File: src/rtl/mem_pkg.sv
// Shared types and defaults for the MEM-stage bus initiator.
package mem_pkg;
  typedef enum logic [1:0] {
    IDLE = 2'd0,
    REQ  = 2'd1,
    WAIT = 2'd2,
    DONE = 2'd3
  } state_t;

  typedef struct packed {
    logic        we;
    logic [29:0] addr;
    logic [31:0] wdata;
  } mem_req_t;

  localparam int          TIMEOUT_DEF  = 16;
  localparam logic [31:0] ERR_DATA_DEF = 32'hDEADBEEF;

  function automatic int ctr_w(input int timeout);
    return $clog2(timeout) + 1;
  endfunction
endpackage

File: src/rtl/mem_timeout_ctr.sv
// Clear/enable cycle counter; expired flags the last allowed REQ/WAIT cycle.
module mem_timeout_ctr
  import mem_pkg::*;
#(
  parameter int TIMEOUT = TIMEOUT_DEF
) (
  input  logic clk,
  input  logic resetn,
  input  logic clr,
  input  logic en,
  output logic expired
);
  localparam int CW = ctr_w(TIMEOUT);

  logic [CW-1:0] cnt;

  always_ff @(posedge clk) begin
    if (!resetn)  cnt <= '0;
    else if (clr) cnt <= '0;
    else if (en)  cnt <= cnt + 1'b1;
  end

  assign expired = (cnt == CW'(TIMEOUT - 1));
endmodule

File: src/rtl/mem_access_unit.sv
// MEM-stage load/store initiator: valid/ready request, waits for response,
// stalls the pipeline and presents mdo for one done cycle.
module mem_access_unit
  import mem_pkg::*;
#(
  parameter int          TIMEOUT  = TIMEOUT_DEF,
  parameter logic [31:0] ERR_DATA = ERR_DATA_DEF
) (
  input  logic        clk,
  input  logic        resetn,
  input  logic        mwmem,
  input  logic        mm2reg,
  input  logic [31:0] mr,
  input  logic [31:0] mqb,
  output logic        stall,
  output logic [31:0] mdo,
  output logic        done,
  output logic        err,
  output logic        req_valid,
  output logic        req_we,
  output logic [29:0] req_addr,
  output logic [31:0] req_wdata,
  input  logic        req_ready,
  input  logic        rsp_valid,
  input  logic [31:0] rsp_rdata
);
  state_t   state, state_nx;
  mem_req_t rq;
  logic     acc, misal, busy, accept, complete, expired, tmo;

  assign acc      = mwmem | mm2reg;
  assign misal    = |mr[1:0];
  assign busy     = (state == REQ) | (state == WAIT);
  assign accept   = (state == REQ) & req_valid & req_ready;
  assign complete = (accept & rsp_valid) | ((state == WAIT) & rsp_valid);
  // A response arriving on the last allowed cycle beats the timeout.
  assign tmo      = busy & expired & ~complete;

  mem_timeout_ctr #(.TIMEOUT(TIMEOUT)) u_tmo (
    .clk     (clk),
    .resetn  (resetn),
    .clr     (state == IDLE),
    .en      (busy),
    .expired (expired)
  );

  always_ff @(posedge clk) begin
    if (!resetn) state <= IDLE;
    else         state <= state_nx;
  end

  always_comb begin
    state_nx = state;
    case (state)
      IDLE: if (acc) state_nx = misal ? DONE : REQ;
      REQ: begin
        if (complete | tmo) state_nx = DONE;
        else if (accept)    state_nx = WAIT;
      end
      WAIT: if (complete | tmo) state_nx = DONE;
      DONE: state_nx = IDLE;
      default: state_nx = IDLE;
    endcase
  end

  always_comb begin
    stall = ((state == IDLE) & acc) | busy;
  end

  always_ff @(posedge clk) begin
    if (!resetn) begin
      rq        <= '0;
      req_valid <= 1'b0;
      mdo       <= '0;
      done      <= 1'b0;
      err       <= 1'b0;
    end else begin
      done <= 1'b0;
      err  <= 1'b0;
      case (state)
        IDLE: if (acc) begin
          if (misal) begin
            done <= 1'b1;
            err  <= 1'b1;
            mdo  <= '0;
          end else begin
            rq        <= '{we: mwmem, addr: mr[31:2], wdata: mqb};
            req_valid <= 1'b1;
          end
        end
        REQ, WAIT: begin
          if (accept) req_valid <= 1'b0;
          if (complete) begin
            done <= 1'b1;
            if (!rq.we) mdo <= rsp_rdata;
          end else if (tmo) begin
            req_valid <= 1'b0;
            done      <= 1'b1;
            err       <= 1'b1;
            mdo       <= ERR_DATA;
          end
        end
        default: ;
      endcase
    end
  end

  assign req_we    = rq.we;
  assign req_addr  = rq.addr;
  assign req_wdata = rq.wdata;
endmodule

File: config.mk
export PLATFORM = asap7
export DESIGN_NAME = mem_access_unit
export DESIGN_NICKNAME = d
export VERILOG_FILES = /design/src/rtl/mem_pkg.sv /design/src/rtl/mem_timeout_ctr.sv /design/src/rtl/mem_access_unit.sv
export SDC_FILE = /design/constraint.sdc
export NUM_CORES = 1
export LEC_CHECK = 0
export BUFFER_PORTS_ARGS = -buffer_cell BUFx2_ASAP7_75t_R
export CELL_PAD_IN_SITES_DETAIL_PLACEMENT = 1
export CELL_PAD_IN_SITES_GLOBAL_PLACEMENT = 2
export CORE_MARGIN = 1.2
export CORE_UTILIZATION = 34
export CORNER = BC
export DETAILED_ROUTE_END_ITERATION = 16
export GPL_TIMING_DRIVEN = 1
export PLACE_DENSITY_LB_ADDON = 0.12
export SYNTH_ARGS = -nofsm -noshare
export SYNTH_HDL_FRONTEND = slang
export SYNTH_HIERARCHICAL = 1
export SYNTH_MINIMUM_KEEP_SIZE = 0
export SYNTH_SLANG_ARGS = --single-unit
File: constraint.sdc
# times in ps, capacitances in fF
create_clock -name clk -period 380 [get_ports clk]
set_clock_uncertainty 20 [all_clocks]
set_input_delay 0 -clock clk [delete_from_list [all_inputs] [get_ports clk]]
set_output_delay 0 -clock clk [all_outputs]
set_load 2 [all_outputs]
File: asap7_excerpts/config.mk
# Some lines of asap7/config.mk
# The design's config.mk overrides what is set with ?=.
export DONT_USE_CELLS          = *x1p*_ASAP7* *xp*_ASAP7*
export DONT_USE_CELLS          += SDF* ICG*
export IO_PLACER_H             ?= M4
export IO_PLACER_V             ?= M5
export PLACE_DENSITY ?= 0.60
export MIN_ROUTING_LAYER       ?= M2
export MIN_CLK_ROUTING_LAYER   ?= M4
export MAX_ROUTING_LAYER       ?= M7
File: asap7_excerpts/tech.lef
# Some lines of asap7/lef/asap7_tech_1x_201209.lef
LAYER M2
  TYPE ROUTING ;
  DIRECTION HORIZONTAL ;
  WIDTH 0.018 ;
  PITCH 0.045 0.036 ;
END M2
LAYER M3
  TYPE ROUTING ;
  DIRECTION VERTICAL ;
  PITCH 0.036 ;
  WIDTH 0.018 ;
END M3
LAYER M4
  TYPE ROUTING ;
  DIRECTION HORIZONTAL ;
  PITCH 0.048 ;
  WIDTH 0.024 ;
END M4
LAYER M5
  TYPE ROUTING ;
  DIRECTION VERTICAL ;
  PITCH 0.048 ;
  WIDTH 0.024 ;
END M5
LAYER M6
  TYPE ROUTING ;
  DIRECTION HORIZONTAL ;
  PITCH 0.064 ;
  WIDTH 0.032 ;
END M6
LAYER M7
  TYPE ROUTING ;
  DIRECTION VERTICAL ;
  PITCH 0.064 ;
  WIDTH 0.032 ;
  TYPE ROUTING ;
  DIRECTION VERTICAL ;
END M7
# Some lines of asap7/lef/asap7sc7p5t_28_R_1x_220121a.lef
SITE asap7sc7p5t
  CLASS CORE ;
  SIZE 0.054 BY 0.270 ;
END asap7sc7p5t
File: asap7_excerpts/setRC.tcl
# Some lines of asap7/setRC.tcl
# kohm/um and fF/um, for estimates until the routed wires are extracted.
set_layer_rc -layer M2 -resistance 4.62311E-02 -capacitance 1.84542E-01
set_layer_rc -layer M3 -resistance 3.63251E-02 -capacitance 1.53955E-01
set_layer_rc -layer M4 -resistance 2.03083E-02 -capacitance 1.89434E-01
set_layer_rc -layer M5 -resistance 1.93005E-02 -capacitance 1.71593E-01
set_layer_rc -layer M6 -resistance 1.18619E-02 -capacitance 1.76146E-01
set_layer_rc -layer M7 -resistance 1.25311E-02 -capacitance 1.47030E-01
set_wire_rc -signal -resistance 3.23151E-02 -capacitance 1.73323E-01
set_wire_rc -clock -resistance 5.13971E-02 -capacitance 1.44549E-01
File: asap7_excerpts/cells.lib
/* An excerpt, not the whole library; the values are those that the flow read. It holds, for a
   selection of cell families, the type with the most total area after synthesis of run 1. Some
   cells of the worst setup path after synthesis of run 1 are included. Delay tables are given for
   some arcs of that path. Where several tables fit an arc's edges, the slowest sets its delay;
   tables that set no delay on this path are left out. The other tables are samples, cut to their
   first index points. Units and nominal conditions, the same in each file, are given once. Other
   cells, attributes and tables are omitted. */
/* asap7/lib/NLDM/asap7sc7p5t_AO_RVT_FF_nldm_211120.lib.gz */
library (asap7sc7p5t_AO_RVT_FF_nldm_211120) {
  delay_model : table_lookup;
  capacitive_load_unit (1,ff);
  leakage_power_unit : "1pW";
  time_unit : "1ps";
  voltage_unit : "1V";
  nom_temperature : 0;
  nom_voltage : 0.77;
  operating_conditions (PVT_0P77V_0C) {
    process : 1;
    temperature : 0;
    voltage : 0.77;
  }
  cell (AO21x1_ASAP7_75t_R) {
    area : 0.08748;
    leakage_power () {
      value : 82.0151;
    }
    pin (Y) {
      direction : output;
      function : "(A1 * A2) + (B)";
    }
    pin (A1) {
      direction : input;
      capacitance : 0.620008;
    }
    pin (A2) {
      direction : input;
      capacitance : 0.634173;
    }
    pin (B) {
      direction : input;
      capacitance : 0.634463;
    }
  }
}
/* asap7/lib/NLDM/asap7sc7p5t_INVBUF_RVT_FF_nldm_220122.lib.gz */
library (asap7sc7p5t_INVBUF_RVT_FF_nldm_211120) {
  cell (INVx1_ASAP7_75t_R) {
    area : 0.04374;
    leakage_power () {
      value : 32.6162;
    }
    pin (Y) {
      direction : output;
      function : "!A";
    }
    pin (A) {
      direction : input;
      capacitance : 0.683716;
    }
  }
}
/* asap7/lib/NLDM/asap7sc7p5t_OA_RVT_FF_nldm_211120.lib.gz */
library (asap7sc7p5t_OA_RVT_FF_nldm_211120) {
  lu_table_template (delay_template_7x7_x1) {
    variable_1 : input_net_transition;
    variable_2 : total_output_net_capacitance;
  }
  power_lut_template (power_template_7x7_x1) {
    variable_1 : input_transition_time;
    variable_2 : total_output_net_capacitance;
  }
  cell (OA211x2_ASAP7_75t_R) {
    area : 0.11664;
    leakage_power () {
      value : 109.87;
    }
    pin (Y) {
      direction : output;
      function : "(A1 * B * C) + (A2 * B * C)";
      internal_power () {
        related_pin : "C";
        when : "(!A1 * A2 * B)";
        rise_power (power_template_7x7_x1) {
          index_1 ("5, 10");
          index_2 ("1.44, 2.88");
          values ( \
            "0.241871, 0.248194", \
            "0.239628, 0.245737" \
          );
        }
      }
    }
    pin (A1) {
      direction : input;
      capacitance : 0.541166;
    }
    pin (A2) {
      direction : input;
      capacitance : 0.570419;
    }
    pin (B) {
      direction : input;
      capacitance : 0.437017;
    }
    pin (C) {
      direction : input;
      capacitance : 0.447261;
    }
  }
  cell (OA222x2_ASAP7_75t_R) {
    area : 0.17496;
    pin (Y) {
      direction : output;
      function : "(A1 * B1 * C1) + (A1 * B1 * C2) + (A1 * B2 * C1) + (A1 * B2 * C2) + (A2 * B1 * C1) + (A2 * B1 * C2) + (A2 * B2 * C1) + (A2 * B2 * C2)";
      timing () {
        related_pin : "B2";
        timing_sense : positive_unate;
        timing_type : combinational;
        when : "(!A1 * A2 * !B1 * !C1 * C2)";
        cell_fall (delay_template_7x7_x1) {
          index_1 ("5, 10, 20, 40, 80, 160, 320");
          index_2 ("1.44, 2.88, 5.76, 11.52, 23.04, 46.08, 92.16");
          values ( \
            "21.2522, 24.1321, 28.7689, 36.5442, 50.559, 77.5212, 131.043", \
            "22.3919, 25.2695, 29.9068, 37.684, 51.7008, 78.6647, 132.207", \
            "24.8012, 27.6333, 32.2681, 40.0448, 54.0676, 81.0351, 134.578", \
            "28.8724, 31.8007, 36.4744, 44.2955, 58.348, 85.322, 138.863", \
            "35.0814, 38.1564, 43.0303, 51.0271, 65.2239, 92.2554, 145.785", \
            "44.1619, 47.486, 52.6409, 60.9443, 75.3572, 102.5, 156.049", \
            "57.3081, 61.0001, 66.6887, 75.5477, 90.3154, 117.655, 171.114" \
          );
        }
      }
    }
    pin (A1) {
      direction : input;
      capacitance : 0.652848;
    }
    pin (A2) {
      direction : input;
      capacitance : 0.609361;
    }
    pin (B1) {
      direction : input;
      capacitance : 0.608128;
    }
    pin (B2) {
      direction : input;
      capacitance : 0.56258;
    }
    pin (C1) {
      direction : input;
      capacitance : 0.611638;
    }
    pin (C2) {
      direction : input;
      capacitance : 0.578249;
    }
  }
}
/* asap7/lib/NLDM/asap7sc7p5t_SIMPLE_RVT_FF_nldm_211120.lib.gz */
library (asap7sc7p5t_SIMPLE_RVT_FF_nldm_250407) {
  lu_table_template (delay_template_7x7) {
    variable_1 : input_net_transition;
    variable_2 : total_output_net_capacitance;
  }
  cell (OR3x1_ASAP7_75t_R) {
    area : 0.08748;
    pin (Y) {
      direction : output;
      function : "(A) + (B) + (C)";
      timing () {
        related_pin : "C";
        timing_sense : positive_unate;
        timing_type : combinational;
        cell_fall (delay_template_7x7) {
          index_1 ("5, 10, 20, 40, 80, 160, 320");
          index_2 ("0.72, 1.44, 2.88, 5.76, 11.52, 23.04, 46.08");
          values ( \
            "19.7481, 22.3152, 26.5745, 33.9556, 47.627, 74.3527, 127.546", \
            "20.6325, 23.1986, 27.4568, 34.8433, 48.5186, 75.2448, 128.466", \
            "22.3352, 24.8895, 29.1497, 36.5426, 50.231, 76.9363, 130.167", \
            "24.8863, 27.5249, 31.9081, 39.4055, 53.1461, 79.8719, 133.097", \
            "28.8688, 31.6153, 36.1276, 43.787, 57.6517, 84.5071, 137.781", \
            "35.5537, 38.5003, 43.2339, 51.0964, 65.1403, 92.0723, 145.468", \
            "46.9844, 50.262, 55.4162, 63.687, 78.1133, 105.19, 158.615" \
          );
        }
      }
    }
    pin (A) {
      direction : input;
      capacitance : 0.653695;
    }
    pin (B) {
      direction : input;
      capacitance : 0.613187;
    }
    pin (C) {
      direction : input;
      capacitance : 0.646268;
    }
  }
}
/* asap7/lib/NLDM/asap7sc7p5t_SEQ_RVT_FF_nldm_220123.lib */
library (asap7sc7p5t_SEQ_RVT_FF_nldm_220123) {
  power_lut_template (passive_power_template_7x1) {
    variable_1 : input_transition_time;
  }
  cell (DFFHQNx1_ASAP7_75t_R) {
    area : 0.2916;
    leakage_power () {
      value : 150.698;
    }
    pin (QN) {
      direction : output;
      function : "IQN";
    }
    pin (CLK) {
      direction : input;
      capacitance : 0.52201;
      internal_power () {
        when : "(!D * !QN)";
        fall_power (passive_power_template_7x1) {
          index_1 ("5, 10, 20");
          values ( \
            "0.729938, 0.724046, 0.718802" \
          );
        }
      }
    }
    pin (D) {
      direction : input;
      capacitance : 0.62135;
    }
    ff (IQN,IQNN) {
      clocked_on : "CLK";
      next_state : "!D";
    }
  }
}
Use of the excerpt's cells after synthesis of run 1

Instances and area:

| cell             | count | area (um^2) |
|---|---|---|
| DFFHQNx1         | 105   | 30.618 |
| OA211x2          | 90    | 10.498 |
| AO21x1           | 67    | 5.861 |
| INVx1            | 106   | 4.636 |
| OR3x1            | 3     | 0.262 |
| OA222x2          | 1     | 0.175 |
| other types (23) | 191   | 19.931 |
| total            | 563   | 71.981 |

Slew, load and delay along the worst setup path after synthesis of run 1

OpenSTA, ideal clock, no wires.

Kind: register -> register
Clock arrival at the launching flip-flop: 0.0 ps

Arc by arc:

| cell     | arc       | edge in and out | input transition (ps) | fanout | load (fF) | cell delay (ps) |
|---|---|---|---|---|---|---|
| DFFHQNx1 | CLK -> QN | rise -> fall    | 0.0                   | 5      | 4.31      | 44.4 |
| NOR2x1   | A -> Y    | fall -> rise    | 31.4                  | 4      | 3.49      | 19.9 |
| AND4x1   | D -> Y    | rise -> rise    | 27.8                  | 4      | 2.96      | 31.7 |
| INVx1    | A -> Y    | rise -> fall    | 23.6                  | 1      | 0.65      | 7.5 |
| OR3x1    | C -> Y    | fall -> fall    | 8.9                   | 2      | 1.21      | 22.2 |
| OA222x2  | B2 -> Y   | fall -> fall    | 11.0                  | 7      | 6.41      | 31.0 |
| BUFx3    | A -> Y    | fall -> fall    | 22.0                  | 10     | 4.90      | 20.9 |
| AO221x1  | A2 -> Y   | fall -> fall    | 11.8                  | 1      | 0.43      | 21.4 |
| OA211x2  | B -> Y    | fall -> fall    | 7.4                   | 1      | 0.62      | 24.7 |

Arrival: 223.8 ps
Data required time: 349.9 ps
Slack: 126.1 ps

==> results of run 1 <==
-- area by class of cell --
class | count | area [um2]
tap | 106 | 3.091
clock inverter | 4 | 0.5395
timing repair buffer | 578 | 42.37
clock buffer | 10 | 1.152
inverter | 110 | 4.870
sequential | 105 | 30.62
fill | 1656 | 92.31
multi-input combinational | 291 | 32.15
-- how the worst max path moves through the flow --
stage | from | to | cells after the start
after floorplan | u_tmo/cnt[0] | mdo[0] | 8
after global placement | state[0] | req_wdata[0] | 4
after detailed placement | state[0] | req_addr[29] | 4
after CTS | state[0] | req_addr[26] | 5
after global routing | state[0] | req_addr[29] | 5
final | state[0] | req_addr[24] | 5
-- layout by cell type, fill, tap and decap left out, types with 2 or more instances in the layout --
master	instances
OR3x1	3
AO21x1	67
DFFHQNx1	105
BUFx3	6
BUFx4	9
OAI21x1	2
AND3x1	5
INVx3	3
NAND2x1	10
AO221x1	24
OR4x1	26
BUFx2	570
OA21x2	28
NOR2x1	4
BUFx6f	2
AND2x2	4
INVx1	106
INVx2	4
AND4x1	10
OA211x2	90
AO31x2	9
-- critical path: cells and delay by family, from the launching register on --
kind	cells	cell delay, ps
AND/OR/NAND/NOR	1	76
flip-flops	1	61
buffers and inverters	2	51
AO/OA/AOI/OAI	2	100
-- stage by stage --
step | total power [W] | worst slack, ps | instance area (um2) | hold WS (ps) | util, %
2_1_floorplan | 0.0009320 | 126.1 | 71.98 | -19.99 | -
5_1_grt | 0.001396 | 29.84 | 114.8 | -17.08 | 55.43
3_5_place_dp | 0.001039 | 65.14 | 86.12 | -5.046 | 41.59
3_3_place_gp | 0.001034 | 68.22 | 86.12 | -5.225 | 41.59
4_1_cts | 0.001300 | 54.28 | 100.1 | -53.16 | 48.32
6_report | 0.001352 | 45.60 | 114.8 | -14.58 | 55.43
-- flip-flops by register name, indices dropped and copies added, names as in the netlist --
signal	cells
req_addr	30
done	1
u_tmo/cnt	5
err	1
mdo	32
req_wdata	32
state	2
req_we	1
req_valid	1
-- metal layers --
layer | wire length [um] | track usage, %
M2 | 954 | 19.12
M3 | 1331 | 19.81
M4 | 180 | 2.425
M5 | 108 | 3.157
M6 | 0 | 0
M7 | 0 | 0
-- kinds of logic (layout without fill, tap and decap cells) --
logic type / Yosys count / in the layout
AO/OA/AOI/OAI: 224 / 224
XOR/XNOR: 1 / 1
buffers and inverters: 167 / 702
flip-flops: 105 / 105
AND/OR/NAND/NOR: 66 / 66
-- power groups by stage --
| stage | clock (W) | combinational (W) | sequential (W) |
|---|---|---|---|
| after global routing | 0.000242 | 0.000609 | 0.000545 |
| after floorplan | 0 | 0.000380 | 0.000552 |
| after global placement | 0 | 0.000476 | 0.000558 |
| after detailed placement | 0 | 0.000481 | 0.000559 |
| after CTS | 0.000231 | 0.000528 | 0.000541 |
| final | 0.000228 | 0.000581 | 0.000542 |
==> out/metrics.cfg, run 1 <==
[worst_hold_path]
hold-path-endpoint=req_addr[8]
hp-start=mr[10]
hold_depth=5
hold_class=input port to flip-flop

[routing]
drt-pass1-iter-count=4
route.final.wire_length_um=2574
ant_nets=0
viasPerCell=6.470
drc=0
avgRoutedWirePerCell_um=2.138
vias=7790
drtIter0Drc=105

[setup_path]
worstPathMaxFanout=42
path_class=flip-flop to flip-flop
reg2reg_depth=5
crit_path_frequent_cell=OA211x2
reg2reg_to=req_addr[24]
critPathArrivalTime_ps=357
r2r_start=state[0]
slowest_stage=NAND2x1
rrSetupSlack_ps=46
startpoint_type=flip-flop
crit_chain=OA211x2 -> NAND2x1 -> BUFx6f -> OA211x2 -> BUFx2
critical_path.max_stage_delay_ps=76
required_ps=403
setup.worst_path.end_class=flip-flop

[global_routing]
grt_pass1_vias=6838
overflow=0
grt_pass1_wl_um=3406
grt_max_degree=75
grt_util_all_layers_pct=9.197

[clock_tree]
cts_tree=done
root_buffer=BUFx4
clk_latency_ps=50
post-cts-setup-buffers=0
clk_pin_slew_ps=23
cts-resized-gates=0
htreeDepth=3
holdBufCountCts=168
clockBufferDepth=2
cts_buffers=9
cts.sinks=105

[finish]
fin_nets=1197
drive_gt1_share_pct=66.94
area_growth_syn_to_layout_pct=59.47
final_cell_count_no_fill=1204
antenna_cells=0

[job]
maxCapViolCount=0

[timing]
fin_crit_sh_pct=88.00
hold_violations=25
rsz0062_at_grt=false
worst_pin_slew_ps=208.3
max-slew-margin-rel_pct=34.90
timing.fmax_mhz=2990
setup_tns_ps=0
hold_slack_ps=-14.58
setup_viol=0
slew_viol_final=0
min_period_ps=334.4

[floorplan]
die_area_um2=287.3
rows=53
start_util_pct=34.76
core_area_um2=207.1
die_w_um=16.95
io-pin-count=201
die_y_um=16.95

[logic_synthesis]
yosysMostFrequentCell=INVx1
synth_area_per_cell_um2=0.1279
synth-seq-cells=105
yosys.area_share.simple_pct=8.892
yosys.area_share.adder_pct=0
synth_xor_area_share_pct=0.2228
seq_area_frac_synth_pct=42.54
synth_area_leaders=DFFHQNx1 43%, OA211x2 15%, AO21x1 8.1%
netlist_area_um2=71.98
synth_compound_area_share_pct=35.55
ys_types=29
yosysTopAreaCell=DFFHQNx1
yosys_warnings=33
yosys.area.top_type_share_pct=42.54
syn-num-nets=665
synth_ff_type=DFFHQNx1
synthArstFlopShare_pct=0
synth_cells=563
synth_comb_area_leader=compound AO/OA/AOI/OAI gates
synthTopCellsByCount=106 x INVx1, 105 x DFFHQNx1, 90 x OA211x2, 67 x AO21x1, 50 x BUFx2

[pwr]
power_frac_comb_pct=43.0
switching_share_pct=33.23
p_leak_nw=70.55
internal-power_w=0.0009025
power_frac_seq_pct=40.1
power_density_nw_per_um2=11780
ir_drop_v=0.002973
power.share.clock_pct=16.9
switchingPower_w=0.0004491

[run_status]
violations=hold timing
status=complete, but fails checks

[placement]
dpl.cell_count=820
gp_congestion=0.5220
dpl.hpwl_um=1411
port_buffers=200

Power figures use the tool's default switching activity.
==> run 2: changes to the inputs <==
Settings changed: BUFFER_PORTS_ARGS -buffer_cell BUFx2_ASAP7_75t_R to -buffer_cell BUFx3_ASAP7_75t_R, CORE_ASPECT_RATIO set to 1.5.
==> run 2 against run 1 <==
Net effect:
- power increased by 6.5%
- the run still ends with hold timing unresolved
- non-clock buffer count rose by 10
- cell area is 4.0% higher
- largest power group unchanged
- fmax up 14%
- global-route usage is essentially flat
- routed wire length grew 2.8%
- via count increased by 0.12%
- largest cell class unchanged
- final cell count rose by 3.0%
==> out/metrics.cfg, run 2 (synthesis gave the netlist of run 1 again) <==
[clock_tree]
cts.sinks=105
cts_buffers=9
clk_latency_ps=50
cts-resized-gates=0
post-cts-setup-buffers=0
cts_tree=done
htreeDepth=3
holdBufCountCts=174
clockBufferDepth=2
root_buffer=BUFx4
clk_pin_slew_ps=23

[finish]
drive_gt1_share_pct=67.30
area_growth_syn_to_layout_pct=65.85
fillers=1660
final_cell_mix=382 x BUFx2, 207 x BUFx3, 106 x INVx1
antenna_cells=0
layout_commonest_cell=BUFx2
final_cell_count_no_fill=1240
fin_nets=1207

[timing]
min_period_ps=293.6
timing.fmax_mhz=3407
setup_tns_ps=0
worst_pin_slew_ps=314.3
hold_violations=29
fin_crit_sh_pct=77.25
postLayoutSetupSlackWorst_ps=86.45
max-slew-margin-rel_pct=1.787
setup_viol=0
slew_viol_final=0
rsz0062_at_grt=false
hold_slack_ps=-30.98

[setup_path]
startpoint_type=flip-flop
required_ps=403
rrSetupSlack_ps=86
worstPathMaxFanout=33
path_class=flip-flop to flip-flop
setup.worst_path.end_class=flip-flop
critPathArrivalTime_ps=317

[pwr]
p_leak_nw=76.39
power_density_nw_per_um2=12060
ir_drop_v=0.003614
finalPower_w=0.001439

[run_status]
violations=hold timing
status=complete, but fails checks

[worst_hold_path]
hold_class=input port to flip-flop

[floorplan]
die_area_um2=288.7
io-pin-count=201
start_util_pct=34.68
rows=65
die_y_um=20.22
die_w_um=14.28
core_area_um2=207.5

[global_routing]
overflow=0
grt_pass1_wl_um=3432
grt_pass1_vias=6787
grt_util_all_layers_pct=9.228
grt_max_degree=103

[placement]
dpl.cell_count=843
gp_congestion=0.5319
dp_slack_ps=91.62
dpl.hpwl_um=1421
port_buffers=200

[routing]
ant_nets=0
drtIter0Drc=165
avgRoutedWirePerCell_um=2.133
viasPerCell=6.290
vias=7799
drt-pass1-iter-count=3
route.final.wire_length_um=2645
drc=0

[job]
maxCapViolCount=0

[run 2: cell count changes in the layout (fill, tap and decap cells not counted), sizes merged]
cell	change
CKINVDC	-1
BUF	+14
INV	-1
[run 2: final cells by class]
type                    instances  area [um2]  area share (%)
repair buffers                588       45.88           38.43
multi-input cells             291       32.15           26.93
flip-flops and latches        105       30.62           25.65
inverters                     110       4.870           4.079
well taps                     130       3.791           3.175
clock buffers                  14       1.895           1.588
clock inverters                 2      0.1750          0.1466
[run 2: metrics by stage]
step | cell area, um2 | util [%]
final | 119.4 | 57.52
after global routing | 119.4 | 57.52
after CTS | 104.3 | 50.25
after detailed placement | 89.54 | 43.14
after global placement | 89.54 | 43.14
after floorplan | 71.98 | -
[run 2: worst paths after layout]
path                startpoint      endpoint  cells past startpoint
setup / recovery      state[1]       mdo[29]                      6
hold / removal          resetn  u_tmo/cnt[0]                      2
setup reg to reg      state[1]       mdo[29]                      6
hold reg to reg   u_tmo/cnt[4]  u_tmo/cnt[4]                      2
[run 2: routing by layer]
| metal | share of wire [%] | global-route usage [%] | wire (um) | vias up |
|---|---|---|---|---|
| M7 | 0 | 0 | 0 | - |
| M6 | 0 | 0 | 0 | 0 |
| M5 | 4.8 | 3.843 | 128 | 0 |
| M4 | 6.9 | 2.614 | 182 | 126 |
| M3 | 54 | 20.01 | 1429 | 467 |
| M2 | 34 | 18.22 | 905 | 4137 |
| M1 | - | - | - | 3069 |
[run 2: worst max-delay path, stage by stage (launching register included)]
cell and delay, ps:
DFFHQNx1 60, INVx2 14, OR4x1 32, AO21x2 47, NAND2x2 66, AO31x2 26
BUFx2 13
[run 2: power breakdown]
part           leakage (nW)  internal (W)  total (W)  switching (W)
Sequential             17.1      0.000517   0.000542      0.0000251
Combinational          57.5      0.000338   0.000621       0.000283
Clock                  1.72      0.000129   0.000276       0.000147
Total                  76.4      0.000984    0.00144       0.000455
==> run 3: changes to the inputs <==
Settings changed: CORE_UTILIZATION 34 to 28.
Clock period 380 ps to 245 ps, I/O delays scaled along.
==> run 3 against run 2 <==
Net effect:
- the flow still finishes with violations (hold timing)
- critical path depth increased by 2
- worst setup slack got worse by 81 ps
- clock-buffer cell count stayed put
- first-iteration DRC count grew 2.4%
- sequential share of layout area fell by 0.71 points
- routed wire length is 5.2% higher
- core utilization is 9.0 points lower
- fmax is 23% higher
- power rose by 57%
- final cell count is 3.6% higher
- highest routed layer unchanged
==> out/metrics.cfg, run 3 (synthesis gave the netlist of run 1 again) <==
[routing]
wl_m2_um=987
vias=7947
drc=0
wl_m4_um=210
drt-pass1-iter-count=4
ant_nets=0
dr_wl_m3_um=1477
drtIter0Drc=169
avgRoutedWirePerCell_um=2.166
route.final.wire_length_um=2783
viasPerCell=6.184

[clock_tree]
clockBufferDepth=2
cts.sinks=105
cts_buffers=9
clk_pin_slew_ps=23
htreeDepth=3
root_buffer=BUFx4
clk_latency_ps=50
cts_tree=done

[timing]
timing.fmax_mhz=4178
fin_crit_sh_pct=97.70
min_period_ps=239.4
slew_viol_final=0
hold_violations=20
postLayoutSetupSlackWorst_ps=5.631
setup_viol=0
worst_pin_slew_ps=104.4
max-slew-margin-rel_pct=67.38
hold_slack_ps=-26.48
rsz0062_at_grt=false

[finish]
fin_nets=1240
antenna_cells=0
fillers=1859
final_cell_mix=396 x BUFx2, 222 x BUFx3, 106 x INVx1
area_growth_syn_to_layout_pct=70.65
drive_gt1_share_pct=68.27
layout_commonest_cell=BUFx2

[floorplan]
rows=72
core_area_um2=253.0
die_area_um2=341.4
die_w_um=15.49
io-pin-count=201
start_util_pct=28.45
die_y_um=22.04

[setup_path]
critPathArrivalTime_ps=269
required_ps=275
startpoint_type=flip-flop
path_class=flip-flop to flip-flop
worstPathMaxFanout=16
setup.worst_path.end_class=flip-flop

[placement]
gp_congestion=0.5613
dpl.hpwl_um=1630
port_buffers=200
dp_slack_ps=-1.479

[pwr]
power_density_nw_per_um2=18400
p_leak_nw=78.46
ir_drop_v=0.004615
finalPower_w=0.002260

[global_routing]
grt_pass1_vias=6901
grt_util_all_layers_pct=8.202
grt_max_degree=65
grt_pass1_wl_um=3597
overflow=0

[run_status]
status=complete, but fails checks
violations=hold timing

[worst_hold_path]
hold_class=input port to flip-flop

[job]
maxCapViolCount=0

## run 3: worst paths after layout
check | cells past startpoint | slack, ps | endpoint | from
hold / removal | 4 | -26 | req_addr[2] | mr[4]
hold reg to reg | 2 | 32 | mdo[7] | mdo[7]
setup / recovery | 8 | 6 | mdo[19] | u_tmo/cnt[1]
setup reg to reg | 8 | 6 | mdo[19] | u_tmo/cnt[1]
## run 3: what timing repair did
action	in CTS	in global routing
endpoints found under the setup margin	0	46
hold buffers	180	215
resized for setup	0	4
hold endpoints to repair	105	87
setup buffers	0	1
## run 3: final cells by class
class                           instances  area (um2)  area share (%)
Clock buffer                           14       2.100           1.709
Inverter                              110       4.870           3.964
Multi-Input combinational cell        291       32.15           26.17
Sequential cell                       105       30.63           24.94
Tap cell                              144       4.199           3.418
Timing Repair Buffer                  621       48.89           39.80
## run 3: per-stage QoR
| step | cells | util, % | area [um2] | setup TNS (ps) |
|---|---|---|---|---|
| after floorplan | 563 | - | 72.03 | -184.9 |
| after global placement | 875 | 36.27 | 91.75 | 0 |
| after detailed placement | 875 | 36.27 | 91.75 | -17.77 |
| after CTS | 1069 | 42.28 | 107.0 | 0 |
| after global routing | 1285 | 48.55 | 122.8 | 0 |
| final | 1285 | 48.55 | 122.8 | 0 |
## run 3: report_power, final
part	switching, W	internal [W]
sequential	0.0000296	0.000803
combinational	0.000452	0.000539
clock	0.000215	0.000221
total	0.000697	0.00156
## run 3: worst max-delay path, stage by stage, from the launching register on
cell and delay [ps]:
DFFHQNx1 43, NOR2x1 13, AND4x1 26, INVx1 7, OR3x1 23, OA222x2 31, BUFx6f 20, AO221x1 25
OA211x2 26
## run 3: per-layer routing
metal  up-vias  global-route usage (%)  share of wire, %
M7           -                       0                 0
M6           0                       0                 0
M5           0                   2.893               3.9
M4         110                   2.684               7.5
M3         440                   17.94                53
M2        4264                   16.16                35
M1        3133                       -                 -
